<file path="src/rtl/hpu_route_buffer.sv">
// hpu_route_buffer
//   Header processing unit for one router input port. Head flits are decoded
//   and routed with dimension-ordered XY routing; the resulting one-hot output
//   select is held for the rest of the packet and stored next to every flit in
//   a DEPTH-entry FIFO that feeds the switch allocator. Packets whose head is
//   unroutable from this port are swallowed up to and including their tail.
//
// Ports
//   clk, preset            clock, asynchronous active-low reset
//   in_valid/in_ready      input channel handshake, in_flit carries the flit
//                          (type in the top two bits: 01 head, 00 body,
//                          10 tail, 11 head+tail)
//   out_valid/out_ready    FIFO head handshake
//   out_flit, out_sel      buffered flit and its one-hot route (0 when empty)
//   out_last               buffered flit ends its packet
//   fifo_count             FIFO occupancy
//   busy                   a packet is in progress (passing or dropping)
//   route_err, proto_err   one-cycle pulses after an accepted offending flit
module hpu_route_buffer #(
  parameter int FLIT_W    = 32,
  parameter int COORD_W   = 3,
  parameter int NUM_PORTS = 5,
  parameter int THIS_PORT = 0,
  parameter int IS_NI     = 0,
  parameter int MY_X      = 0,
  parameter int MY_Y      = 0,
  parameter int DEPTH     = 4
) (
  input  logic                     clk,
  input  logic                     preset,
  input  logic                     in_valid,
  output logic                     in_ready,
  input  logic [FLIT_W-1:0]        in_flit,
  output logic                     out_valid,
  input  logic                     out_ready,
  output logic [FLIT_W-1:0]        out_flit,
  output logic [NUM_PORTS-1:0]     out_sel,
  output logic                     out_last,
  output logic [$clog2(DEPTH):0]   fifo_count,
  output logic                     busy,
  output logic                     route_err,
  output logic                     proto_err
);

  localparam int PTR_W  = $clog2(DEPTH);
  localparam int PORT_W = $clog2(NUM_PORTS);
  localparam int ENT_W  = NUM_PORTS + FLIT_W;

  localparam int P_LOCAL = 0;
  localparam int P_NORTH = 1;
  localparam int P_EAST  = 2;
  localparam int P_SOUTH = 3;
  localparam int P_WEST  = 4;

  localparam logic [1:0] T_BODY = 2'b00;
  localparam logic [1:0] T_HEAD = 2'b01;
  localparam logic [1:0] T_TAIL = 2'b10;
  localparam logic [1:0] T_HT   = 2'b11;

  localparam logic [COORD_W-1:0] MY_X_C = COORD_W'(MY_X);
  localparam logic [COORD_W-1:0] MY_Y_C = COORD_W'(MY_Y);

  typedef enum logic [1:0] {S_IDLE, S_PASS, S_DROP} state_t;

  state_t                 state, nxt_state;
  logic [NUM_PORTS-1:0]   held_sel, nxt_held;
  logic [ENT_W-1:0]       mem [DEPTH];
  logic [PTR_W-1:0]       wr_ptr, rd_ptr;
  logic [PTR_W:0]         count;

  logic [1:0]             ftype;
  logic [COORD_W-1:0]     dst_x, dst_y;
  logic [PORT_W-1:0]      route_port;
  logic [NUM_PORTS-1:0]   route_sel;
  logic                   route_bad;
  logic                   accept, push, pop, full;
  logic [NUM_PORTS-1:0]   push_sel;
  logic                   set_rerr, set_perr;
  logic [ENT_W-1:0]       rd_entry;

  assign ftype = in_flit[FLIT_W-1 -: 2];
  assign dst_x = in_flit[2*COORD_W-1:COORD_W];
  assign dst_y = in_flit[COORD_W-1:0];

  // XY routing: resolve X first, then Y, else deliver locally.
  always_comb begin
    route_port = PORT_W'(P_LOCAL);
    if (dst_x > MY_X_C)      route_port = PORT_W'(P_EAST);
    else if (dst_x < MY_X_C) route_port = PORT_W'(P_WEST);
    else if (dst_y > MY_Y_C) route_port = PORT_W'(P_NORTH);
    else if (dst_y < MY_Y_C) route_port = PORT_W'(P_SOUTH);
  end

  assign route_sel = NUM_PORTS'(1) << route_port;

  // A network port may not send a packet back where it came from; a local
  // port may only loop back to its own node when fed by a network interface.
  assign route_bad = ((route_port == PORT_W'(THIS_PORT)) && (THIS_PORT != P_LOCAL)) ||
                     ((IS_NI == 0) && (THIS_PORT == P_LOCAL) &&
                      (route_port == PORT_W'(P_LOCAL)));

  assign full     = (count == (PTR_W+1)'(DEPTH));
  assign in_ready = (state == S_DROP) || !full;
  assign accept   = in_valid && in_ready;
  assign pop      = out_valid && out_ready;

  always_comb begin
    nxt_state = state;
    nxt_held  = held_sel;
    push      = 1'b0;
    push_sel  = held_sel;
    set_rerr  = 1'b0;
    set_perr  = 1'b0;
    if (accept) begin
      unique case (state)
        S_IDLE: begin
          if (ftype == T_HEAD || ftype == T_HT) begin
            if (route_bad) begin
              set_rerr = 1'b1;
              if (ftype == T_HEAD) nxt_state = S_DROP;
            end else begin
              push     = 1'b1;
              push_sel = route_sel;
              if (ftype == T_HEAD) begin
                nxt_held  = route_sel;
                nxt_state = S_PASS;
              end
            end
          end else begin
            set_perr = 1'b1;
          end
        end
        S_PASS: begin
          if (ftype == T_BODY || ftype == T_TAIL) begin
            push = 1'b1;
            if (ftype == T_TAIL) nxt_state = S_IDLE;
          end else begin
            set_perr = 1'b1;
          end
        end
        S_DROP: begin
          if (ftype == T_TAIL)      nxt_state = S_IDLE;
          else if (ftype != T_BODY) set_perr  = 1'b1;
        end
        default: nxt_state = S_IDLE;
      endcase
    end
  end

  always_ff @(posedge clk or negedge preset) begin
    if (!preset) begin
      state     <= S_IDLE;
      held_sel  <= '0;
      busy      <= 1'b0;
      route_err <= 1'b0;
      proto_err <= 1'b0;
      wr_ptr    <= '0;
      rd_ptr    <= '0;
      count     <= '0;
    end else begin
      state     <= nxt_state;
      held_sel  <= nxt_held;
      busy      <= (nxt_state != S_IDLE);
      route_err <= set_rerr;
      proto_err <= set_perr;
      if (push) wr_ptr <= wr_ptr + 1'b1;
      if (pop)  rd_ptr <= rd_ptr + 1'b1;
      case ({push, pop})
        2'b10:   count <= count + 1'b1;
        2'b01:   count <= count - 1'b1;
        default: count <= count;
      endcase
    end
  end

  // Storage carries no reset; stale entries are masked by out_valid.
  always_ff @(posedge clk) begin
    if (push) mem[wr_ptr] <= {push_sel, in_flit};
  end

  assign rd_entry   = mem[rd_ptr];
  assign out_valid  = (count != '0);
  assign out_flit   = out_valid ? rd_entry[FLIT_W-1:0] : '0;
  assign out_sel    = out_valid ? rd_entry[ENT_W-1:FLIT_W] : '0;
  assign out_last   = out_valid && rd_entry[FLIT_W-1];
  assign fifo_count = count;

endmodule

</file>
<file path="config.mk">
export PLATFORM = asap7
export DESIGN_NAME = hpu_route_buffer
export DESIGN_NICKNAME = d
export VERILOG_FILES = /design/src/rtl/hpu_route_buffer.sv
export SDC_FILE = /design/constraint.sdc
export NUM_CORES = 1
export LEC_CHECK = 0
export BUFFER_PORTS_ARGS = -buffer_cell BUFx2_ASAP7_75t_R
export CAP_MARGIN = 0
export CELL_PAD_IN_SITES_DETAIL_PLACEMENT = 1
export CELL_PAD_IN_SITES_GLOBAL_PLACEMENT = 2
export CORE_AREA = 1 1 20.2 20.4
export CORNER = TC
export DETAILED_ROUTE_END_ITERATION = 6
export DIE_AREA = 0 0 21.2 21.4
export PLACE_DENSITY = 0.76
export RECOVER_POWER = 50
export SYNTH_ARGS = -nofsm -noshare
export SYNTH_HDL_FRONTEND = slang
export SYNTH_SLANG_ARGS = --single-unit
</file>
<file path="constraint.sdc">
# times in ps, capacitances in fF
create_clock -name clk -period 680 [get_ports clk]
set_input_delay 68 -clock clk [delete_from_list [all_inputs] [get_ports clk]]
set_output_delay 68 -clock clk [all_outputs]
set_load 1 [all_outputs]
</file>
==> results.txt, run 1 <==
The kind of cell with the highest combined delay on the critical path is buffers and inverters. The number of CTS-inserted buffers came out at 17. The fraction of synthesized cell area in xor and xnor cells came out at 0.886%. The top cell type's share of synthesized area is a little under two fifths. Of the available clock period, the critical path in the final layout requires 75.6%. The actual slew at the worst max-slew pin is roughly 300 ps.

TritonCTS built the clock tree. The number of port buffers is 79. VDD sags by at most 3.09 mV. The first global-routing pass estimated between 3000 and 4000 um of wire. The signal on the critical path passes through BUFx3, INVx1, OA211x2, OA21x2, BUFx2. The classification of the worst-slack hold path is in2reg. The count of buffers added by post-CTS timing repair for setup is 0. The number of buffers and inverters on the critical path is 3.

Routability-driven placement finished with a final weighted congestion of ~0.52. For this block, the routed nets add up to 2220 um of wire. The worst setup path is captured at an output port. The floorplan step defined a die boundary enclosing 454 um2. Ranked by total cell area, the synthesized netlist is headed by DFFHQNx1, NAND2x1, OA21x2, OA211x2, DFFASRHQNx1. The cell with the largest stage delay on the worst path is INVx1. The placed wire-length estimate came out at 1420 um.

The post-route netlist has between 40% and 50% of its cells at a drive strength greater than 1. The total count of hold-check failures in the final report is 0. The global router's overall resource usage came out at 6.06%. The synthesis-stage register bit count came out at 155. The most area-hungry cell type in the Yosys netlist is DFFHQNx1. In the layout the commonest cells are NAND2x1, OA21x2, DFFHQNx1. Of the total synthesized cell area, the portion taken by full adders, half adders and majority gates is 0%.

The flow ran to the end, and the final reports show no timing, DRC or antenna violations. The complex-gate fraction of the synthesized area is 27.3%. The number of inserted filler cells in the final layout came out at about 2,000. Derived from the worst setup path, the maximum achievable clock frequency is 1.94 GHz.

After the last flow step, the layout net total stands at approximately 920. The final antenna diode count is 0. The region available for standard cell placement spans 367 um2. The number of iterations in the first detailed-routing pass came out at 4. Dividing total power by cell area gives a power density of 13,400 mW/mm2. The clock power share came out at 17.2%. In this run the clock root is driven by a BUFx4. Of the total power, registers draw 36.9%. The vertical die dimension came out at between 20 and 25 um.

The CTS sink count is about 160. The count of H-tree levels built during CTS came out at 4. The critical path arrival is 446 ps. Gates resized during post-CTS repair numbered 0. By area, the combinational part of the netlist is dominated by compound AO/OA/AOI/OAI gates. The count of pins on the block boundary is ~80.

The commonest non-fill, non-tap cell in the layout is NAND2x1. Setup repair after global routing left no endpoint under its margin. For this run, the number of Yosys warnings is 1. The worst slew margin relative to its limit is 5.18%. By startpoint and endpoint, the worst setup path is classified as reg2out. After synthesis the cells add up to around 110 um2. The initial core utilization is 29.5%. The biggest fanout along the worst timing path is 37. For this run, the slowest stage of the critical path takes 112 ps.

The wire length on M3 came out at 1000 um. The total count of max-transition violations in the final report is 0. Across the run, the number of max-cap violations was 0. After the first detailed-routing iteration, the DRC count stood at between 100 and 150.

The number of antenna-violating nets in the routed design is 0. Final hold analysis gives a worst-case slack of roughly 10 ps. The number of distinct library cells after synthesis is 35. The deepest clock path buffer count came out at 2. The critical path launch point type is a flip-flop. The data required time of the worst path came out at 612 ps. In this run, post-CTS hold repair placed 4 buffers.

The routed length on M2 came out at 1030 um. The mean number of vias per cell came out at approximately 6.8. The routed wire length per instance came out at 2.13 um.

The wire length on M4 is 134 um. The leakage power figure came out at 95.6 nW. The number of failing setup endpoints in the final timing report came out at 0. Combinational logic is responsible for 45.9% of the overall power. The post-route minimum period came out at 514 ps. After technology mapping, the gate count stands at 831. The post-route total power is roughly 1.6 mW. The count of vias placed by the detailed router is 7,052.

The power spent charging and discharging nets came out at 526 uW. The synthesis-to-finish area growth is 10.5%. Clock skew on the completed layout was measured at about 5.6 ps. The synthesized area divided by synthesized cell count is 0.131 um2.

The number of placement rows is about 70. The worst reg-to-reg setup slack is 238 ps. The number of global-route vias before repair came out at around 6,700.

The clock latency of the later-clocked register in the worst-skew pair came out at 86 ps. The residual overflow from global routing came out at 0. After detailed routing, the number of remaining DRC violations is 0. The internal cell power is 1.09 mW. The overall die width is 21.2 um. Of the total synthesized cell area, the portion taken by AND, OR, NAND and NOR gates is 20.0%.

Entering global routing, the biggest net connects 143 pins. The clock transition at the registers of the reported paths came out at 18 ps. The total negative slack for setup checks came out at 0 ps. The share of synthesized area occupied by flip-flops and latches came out at 42.8%. The share of total power consumed by net switching is 32.6%.
## cell usage after synthesis (all sizes together)
| cell type | n |
|---|---|
| NAND2 | 217 |
| AOI221 | 1 |
| AND5 | 1 |
| OR5 | 1 |
| INV | 83 |
| AND2 | 6 |
| AO211 | 6 |
| AO21 | 6 |
| AOI211 | 1 |
| OA211 | 70 |
| TIEHI | 1 |
| AOI22 | 1 |
| OA21 | 177 |
| AND4 | 1 |
| XNOR2 | 5 |
| XOR2 | 1 |
| OAI21 | 4 |
| AO221 | 1 |
| BUF | 68 |
| DFFASRHQN | 15 |
| AO22 | 1 |
| AND3 | 9 |
| AOI21 | 2 |
| OR3 | 4 |
| NOR2 | 3 |
| DFFHQN | 140 |
| TIELO | 1 |
| OR2 | 5 |
## power by group through the flow
| stage | clock, mW | combinational, mW | sequential [mW] |
|---|---|---|---|
| after floorplan | 0 | 0.637 | 0.593 |
| after global placement | 0 | 0.745 | 0.606 |
| after detailed placement | 0 | 0.747 | 0.606 |
| after CTS | 0.282 | 0.750 | 0.597 |
| after global routing | 0.290 | 0.788 | 0.604 |
| final | 0.278 | 0.740 | 0.595 |
## per-stage QoR
stage	setup WS, ps	area [um2]	instances	utilization [%]
final	166	120	1042	32.6
after global routing	133	120	1042	32.6
after CTS	152	120	1042	32.7
after detailed placement	246	114	1006	31.0
after global placement	241	114	1006	31.0
after floorplan	379	109	846	-
## flip-flops by register name (all words and copies together), names as in the netlist
| register | cells |
|---|---|
| mem | 140 |
| fifo_count | 3 |
| held_sel | 3 |
| rd_ptr | 2 |
| state | 2 |
| wr_ptr | 2 |
| busy | 1 |
| proto_err | 1 |
| route_err | 1 |
## path summary, 6_finish.rpt
path	startpoint	to	cells after the start
worst max-delay path	rd_ptr[1]$_DFFE_PN0P_	out_flit[10]	5
worst min-delay path	in_flit[16]	mem[3][16]$_DFFE_PP_	2
worst max register to register	fifo_count[1]$_DFFE_PN0P_	mem[2][19]$_DFFE_PP_	5
worst min register to register	held_sel[1]$_DFFE_PN0P_	held_sel[1]$_DFFE_PN0P_	1
max in group asynchronous	preset	state[1]$_DFF_PN0_	4
min in group asynchronous	preset	wr_ptr[0]$_DFFE_PN0P_	3
## cell type report
| cell class | instances | area, um2 | share of cell area [%] |
|---|---|---|---|
| inverters | 83 | 3.63 | 3.03 |
| clock inverters | 10 | 0.875 | 0.729 |
| multi-input cells | 523 | 52.3 | 43.6 |
| clock buffers | 22 | 5.00 | 4.17 |
| flip-flops and latches | 155 | 46.5 | 38.8 |
| well taps | 142 | 4.14 | 3.45 |
| tie cells | 17 | 0.744 | 0.620 |
| repair buffers | 90 | 6.74 | 5.61 |
## routing by layer
layer | vias to the layer above | part of all wire (%) | global-route usage [%]
M7 | - | 0 | 0
M2 | 3970 | 46 | 14.4
M4 | 53 | 6.0 | 2.09
M3 | 209 | 45 | 11.3
M1 | 2820 | - | -
M5 | 0 | 2.6 | 1.79
M6 | 0 | 0 | 0
## cell families after synthesis
group / after synthesis
xor+xnor: 6
simple gates: 247
other cells: 2
buf+inv: 151
compound gates: 270
flops: 155
Note: power is estimated with default switching activity, not from simulation.
==> run 2: changes to the inputs <==
Settings changed: PLACE_DENSITY 0.76 to 0.78.
Clock period 680 ps to 430 ps, I/O delays scaled along.
==> run 2 against run 1 <==
Effect of this change:
- first-iteration DRC count fell by 27%
- register-to-register slack lost 200 ps
- utilization grew 1.7 points
- worst setup slack got worse by 130 ps
- clock skew grew 1.2 ps
- sequential power is 58% higher
- final area is 5.2% higher
- cell count increased by 6.3%
- sequential share of layout area fell by 1.9 points
- critical path depth did not move
- global-route usage is 0.057 points lower
- total power is 61% higher
==> results.txt, run 2 (synthesis results as in run 1) <==
The CTS sink count came out at between 150 and 200. The cell count after placement came out at 1,013. The source of the critical timing path is fifo_count[2]$_DFFE_PN0P_. M2 is the most crowded layer.

The initial core utilization is 29.5%. The share of total power consumed by net switching is 32.5%. The worst setup path is of the reg2reg kind. The first global-routing pass estimated 3490 um of wire. The total count of max-transition violations in the final report came out at 0. The largest stage delay on the critical path is 104 ps. The worst setup path is captured at a flip-flop. The number of port buffers came out at 79.

The internal cell power is between 1.5 and 2 mW. The placed wire-length estimate came out at 1400 um. The maximum VDD drop is 4.34 mV. The vertical die dimension came out at around 21 um. The die outline area came out at approximately 450 um2.

Across the run, the number of max-cap violations was 0. The slowest stage of the critical path belongs to the cell BUFx2. Setup slack on the worst reg-to-reg path comes out at 34 ps.

The commonest non-fill, non-tap cell in the layout is NAND2x1. The combinational fraction of design power came out at 45.8%. The startpoint of the most critical register-to-register path is fifo_count[2]$_DFFE_PN0P_.

In this run the worst setup path terminates at mem[0][26]$_DFFE_PP_. The timing-limited maximum frequency came out at between 2 and 3 GHz. The global routing usage on M4 came out at 1.67%. The M3 global-route usage came out at about 11%.

The synthesis-to-finish area growth is 16.2%. Data arrives at the worst endpoint at 467 ps. After detailed routing, the average wire length per cell comes to 1.99 um. The number of clock buffers added by TritonCTS is 17.

Global routing finished with a remaining overflow of 0. After filler insertion, the fill cell instance count of the layout stands at 2,084. The final cell count without fillers came out at between 1,000 and 1,500. On the final layout, the worst clock skew is a little under 7 ps. The post-route minimum period came out at 396 ps. For this run, the post-layout net count is 989. The M2 track utilization from global routing is 14.8%. The data required time of the worst path is approximately 500 ps. For the pin with the worst max-slew slack, the measured transition is approximately 260 ps. The count of H-tree levels built during CTS is 4. Summed over all failing endpoints, the final setup total negative slack is 0 ps. The overall die width is 21.2 um. Prior to clock tree synthesis, the placed netlist has a worst setup slack of 90.1 ps. Summing over every cut layer, the via total after detailed routing is 7,170.

In this run the tightest slew margin relative to its limit is 20.0%. Setup repair after global routing left no endpoint under its margin. Measured in cells, the most critical reg-to-reg path has a length of 5. Leaving out fill and tap cells, the most frequent cells in the layout are NAND2x1, OA21x2, BUFx2. The number of placement rows came out at between 70 and 80. The leakage power figure is 102 nW. The number of failing setup endpoints in the final timing report is 0.

The worst path uses 92.2% of the clock period. The number of iterations in the first detailed-routing pass came out at 3. The deepest clock path buffer count came out at 2. The worst hold path was traced through 3 stages. The number of antenna-violating nets in the routed design came out at 0. Pin placement for this block handled 82 I/O pins. Using the TritonRoute via totals, the vias-per-cell ratio works out to ~6.5. The number of global-route vias before repair came out at around 6,900.

The register with the most flip-flops in the layout has 140 of them. The clock transition at the registers of the reported paths is 19 ps. The path class of the tightest hold or removal check is in2reg. The global router's overall resource usage came out at 6.00%. The CTS root buffer is BUFx4. The maximum number of pins on one net before global-route repair is 57.

STA classifies the critical path startpoint as a flip-flop. Hold is met by 3.07 ps. The end of the worst register-to-register path is mem[0][26]$_DFFE_PP_. mem holds more flip-flops than any other register. The total count of hold-check failures in the final report came out at 0. The final antenna diode count is 0. The remaining routing DRC violations came out at 0. The smallest setup slack after layout came out at 33.7 ps. Traced cell by cell, the critical path runs through INVx1, AO21x1, AO211x2, BUFx2, OA21x2. The run finished with clean final reports. The DRC marker count from the first detailed-route iteration is 81. Per report_power, the sequential group accounts for 36.3% of the total. Of all nets on the critical path, the largest fanout is 50. The TritonCTS clock tree is built. The congestion estimate from routability-driven global placement came to 0.525.

The post-route netlist has 47.8% of its cells at a drive strength greater than 1. The clock latency of the later-clocked register in the worst-skew pair is 86 ps. Summed over all layers, the routed wires come to 2210 um.

Of the total power, the clock network draws 17.9%. The power spent charging and discharging nets came out at about 840 uW. The area of the core came out at 367 um2. In this run the power density over the cells is 20,500 mW/mm2.
==> run 2: cell types whose count changed in the layout (fill, tap and decap cells not counted), moves of 2 or more <==
cell / previous run / this run
BUFx2: 86 / 146
BUFx3: 2 / 5
INVx3: 5 / 2
CKINVDCx5p33: 0 / 3
BUFx6f: 2 / 4
==> run 2: worst max-delay path, delay by kind of cell (launching register included) <==
| kind | cells | cell delay, ps |
|---|---|---|
| AO/OA/AOI/OAI | 3 | 132 |
| buffers and inverters | 2 | 134 |
| flip-flops | 1 | 88 |
==> run 2: how the worst min path moves through the flow <==
stage	startpoint	to	slack, ps
after floorplan	preset	busy$_DFF_PN0_	22
after global placement	preset	fifo_count[0]$_DFFE_PN0P_	55
final	in_flit[26]	mem[3][26]$_DFFE_PP_	3
after detailed placement	preset	fifo_count[1]$_DFFE_PN0P_	55
after CTS	in_flit[20]	mem[3][20]$_DFFE_PP_	0.03
after global routing	in_flit[4]	mem[3][4]$_DFFE_PP_	0.01
==> run 2: repair_timing <==
action,4_1_cts,5_1_grt
setup buffers,0,2
hold buffers,53,8
setup endpoints to repair,3,8
gates resized for setup,1,0
endpoints found under the hold margin,145,15
==> run 2: metal layers <==
| layer | wire length [um] | vias to the layer above |
|---|---|---|
| M7 | 0 | - |
| M1 | - | 2952 |
| M3 | 1000 | 193 |
| M6 | 0 | 0 |
| M5 | 40 | 0 |
| M4 | 109 | 58 |
| M2 | 1060 | 3967 |
==> run 2: through the flow <==
step                power (mW)  instance area [um2]  util (%)
detailed placement        2.15                  115      31.3
global placement          2.14                  115      31.3
floorplan                 1.95                  109         -
global route              2.71                  126      34.3
finish                    2.59                  126      34.3
CTS                       2.62                  126      34.2
==> run 2: layout make-up <==
cell class	count	area [um2]	area share (%)
Sequential cell	155	46.5	36.9
Timing Repair Buffer	156	11.9	9.40
Multi-Input combinational cell	523	52.3	41.5
Inverter	83	3.65	2.89
Clock inverter	10	1.62	1.28
Tap cell	142	4.14	3.28
Tie cell	17	0.744	0.589
Clock buffer	22	5.32	4.22
==> run 2: power by group through the flow <==
| stage | sequential [mW] | clock [mW] | combinational, mW |
|---|---|---|---|
| floorplan | 0.938 | 0 | 1.01 |
| global placement | 0.962 | 0 | 1.18 |
| detailed placement | 0.963 | 0 | 1.19 |
| CTS | 0.949 | 0.473 | 1.20 |
| global route | 0.953 | 0.486 | 1.27 |
| finish | 0.941 | 0.465 | 1.19 |
==> run 3: changes to the inputs <==
Settings changed: REMOVE_ABC_BUFFERS set to 1.
==> run 3 against run 2 <==
Effect of this change:
- via count grew 1.0%
- clock-buffer cell count is the same
- worst hold slack gained 1.3 ps
- die area is the same
- register-to-register slack gained 5 ps
- routed wire length shrank 0.68%
- final area shrank 0.54%
- first-iteration DRC count grew 79%
- sequential power grew 0.4%
==> results.txt, run 3 (synthesis results as in run 1) <==
The run finished with clean final reports. The initial core utilization came out at 29.5%. Entering global routing, the biggest net connects just under 70 pins. The final worst hold slack came out at 4.41 ps. The CTS sink count came out at about 160. The mean number of vias per cell came out at 6.54. In the post-route analysis, the smallest setup slack over all paths is between 15 and 20 ps.

The critical path arrival came out at 367 ps. The remaining routing DRC violations is 0. The residual overflow from global routing is 0. In the layout the commonest cells are NAND2x1, OA21x2, BUFx2. Before CTS, the worst setup slack after placement is 94.0 ps.

The number of global-route vias before repair came out at around 6,900. Counting the fill cells in the layout gives 2,096. Dividing the detail-routed wire length by the instance count gives 1.98 um.

The final cell count without fillers came out at 1,107. The number of CTS-inserted buffers is 17. Setup total negative slack on the finished layout was measured at 0 ps.

Summing internal, switching and leakage power gives 2.54 mW. The total count of hold-check failures in the final report came out at 0. The power per cell area is 20,300 mW/mm2. The worst setup path is launched from a flip-flop. From bottom edge to top edge, the die measures 21.4 um.

The worst setup path is captured at an output port. The count of max-cap constraint violations came out at 0. The biggest fanout along the worst timing path is 68. The worst-case IR drop observed on VDD is 3.87 mV. The count of pins on the block boundary came out at between 80 and 90.

TritonCTS built the clock tree. The total count of max-transition violations in the final report came to 0. The weighted congestion reported at the end of routability-driven placement is 0.515. The area of the core came out at 367 um2. The number of nets in the layout came out at 988. The number of antenna-violating nets in the routed design came out at 0.

The number of iterations in the first detailed-routing pass is 3. The root buffer cell chosen for the clock tree is BUFx4. Port buffering added 79 buffers.

The flip-flop count of the largest register after layout is 140. The placed wire-length estimate came out at 1410 um. The count of vias placed by the detailed router is 7,244. Setup repair after global routing left no endpoint under its margin. The analysis attributes to cell leakage a power of 101 nW. The first global-routing pass estimated ~3500 um of wire. The worst hold path belongs to the class in2reg. The commonest non-fill, non-tap cell in the layout is NAND2x1. The cell count after placement came out at 1,015. The die covers 454 um2. The worst setup path is of the reg2out kind.

The number of placement rows came out at 71. Setup violations remaining at the end of the flow were counted as 0. Dividing the final minimum period by the clock period gives a little over nine tenths. Counting flops per register, the top entry is mem. The clock latency of the later-clocked register in the worst-skew pair is 85 ps. The actual slew at the worst max-slew pin is 244 ps. The final non-filler cell area is 126 um2. The utilization after layout is between 30% and 40%. The deepest clock path buffer count is 2.

The global router's overall resource usage is 6.07%. In this run the tightest slew margin relative to its limit is 23.7%. The timing-limited maximum frequency came out at ~2.4 GHz.

The count of buffers added by post-CTS timing repair for setup came out at 0. In this run the horizontal extent of the chip is ~21 um. The final antenna diode count came out at 0.

Cells with a size suffix above 1 make up 47.7% of the layout. The final routed wirelength across all metal layers came out at 2190 um. The total placed instance area is 115 um2. The clock transition at the registers of the reported paths is ~17 ps. The clock period could shrink to 410 ps.

The data required time of the worst path came out at 387 ps. For the final database, setup skew stands at 5.69 ps. The synthesis-to-finish area growth came out at 15.6%. The DRC marker count from the first detailed-route iteration came out at ~150. The count of H-tree levels built during CTS came out at 4.
[run 3: worst paths after layout]
path,start,endpoint,slack [ps],cells after the start
max in group asynchronous,preset,held_sel[1]$_DFFE_PN0P_,395,4
worst min-delay path,in_flit[15],mem[0][15]$_DFFE_PP_,4,3
worst min register to register,held_sel[1]$_DFFE_PN0P_,held_sel[1]$_DFFE_PN0P_,61,1
min in group asynchronous,preset,fifo_count[2]$_DFFE_PN0P_,6,4
worst max register to register,fifo_count[1]$_DFFE_PN0P_,mem[3][21]$_DFFE_PP_,39,5
worst max-delay path,rd_ptr[0]$_DFFE_PN0P_,out_flit[12],20,5
[run 3: timing repair]
item                       in CTS  in global routing
hold endpoints to repair      145                 42
gates resized for setup         0                  0
hold buffers                   49                 11
setup endpoints to repair       0                  0
[run 3: worst max-delay path: stages, from the launching register on]
cell	delay [ps]
DFFASRHQNx1	88
BUFx10	49
NAND2x1	35
OA211x2	32
OA21x2	22
BUFx2	18
[run 3: where the power goes]
part           switching, mW  internal (mW)  leakage [nW]
combinational          0.490          0.685          58.5
clock                  0.190          0.235          8.21
sequential             0.159          0.786          34.2
[run 3: area by class of cell]
cell class	instances	area, um2	area share, %
clock buffer	22	4.53	3.61
clock inverter	10	1.74	1.38
inverter	83	3.63	2.89
multi-input combinational	523	52.3	41.7
sequential	155	46.5	37.1
tap	142	4.14	3.30
tie	17	0.744	0.592
timing repair buffer	155	11.9	9.46
[run 3: routing by layer]
metal	routed length [um]	track usage, %	vias to the layer above
M1	-	-	2950
M2	999	14.2	4032
M3	1040	11.9	206
M4	112	1.88	56
M5	44	1.46	0
M6	0	0	0
M7	0	0	-
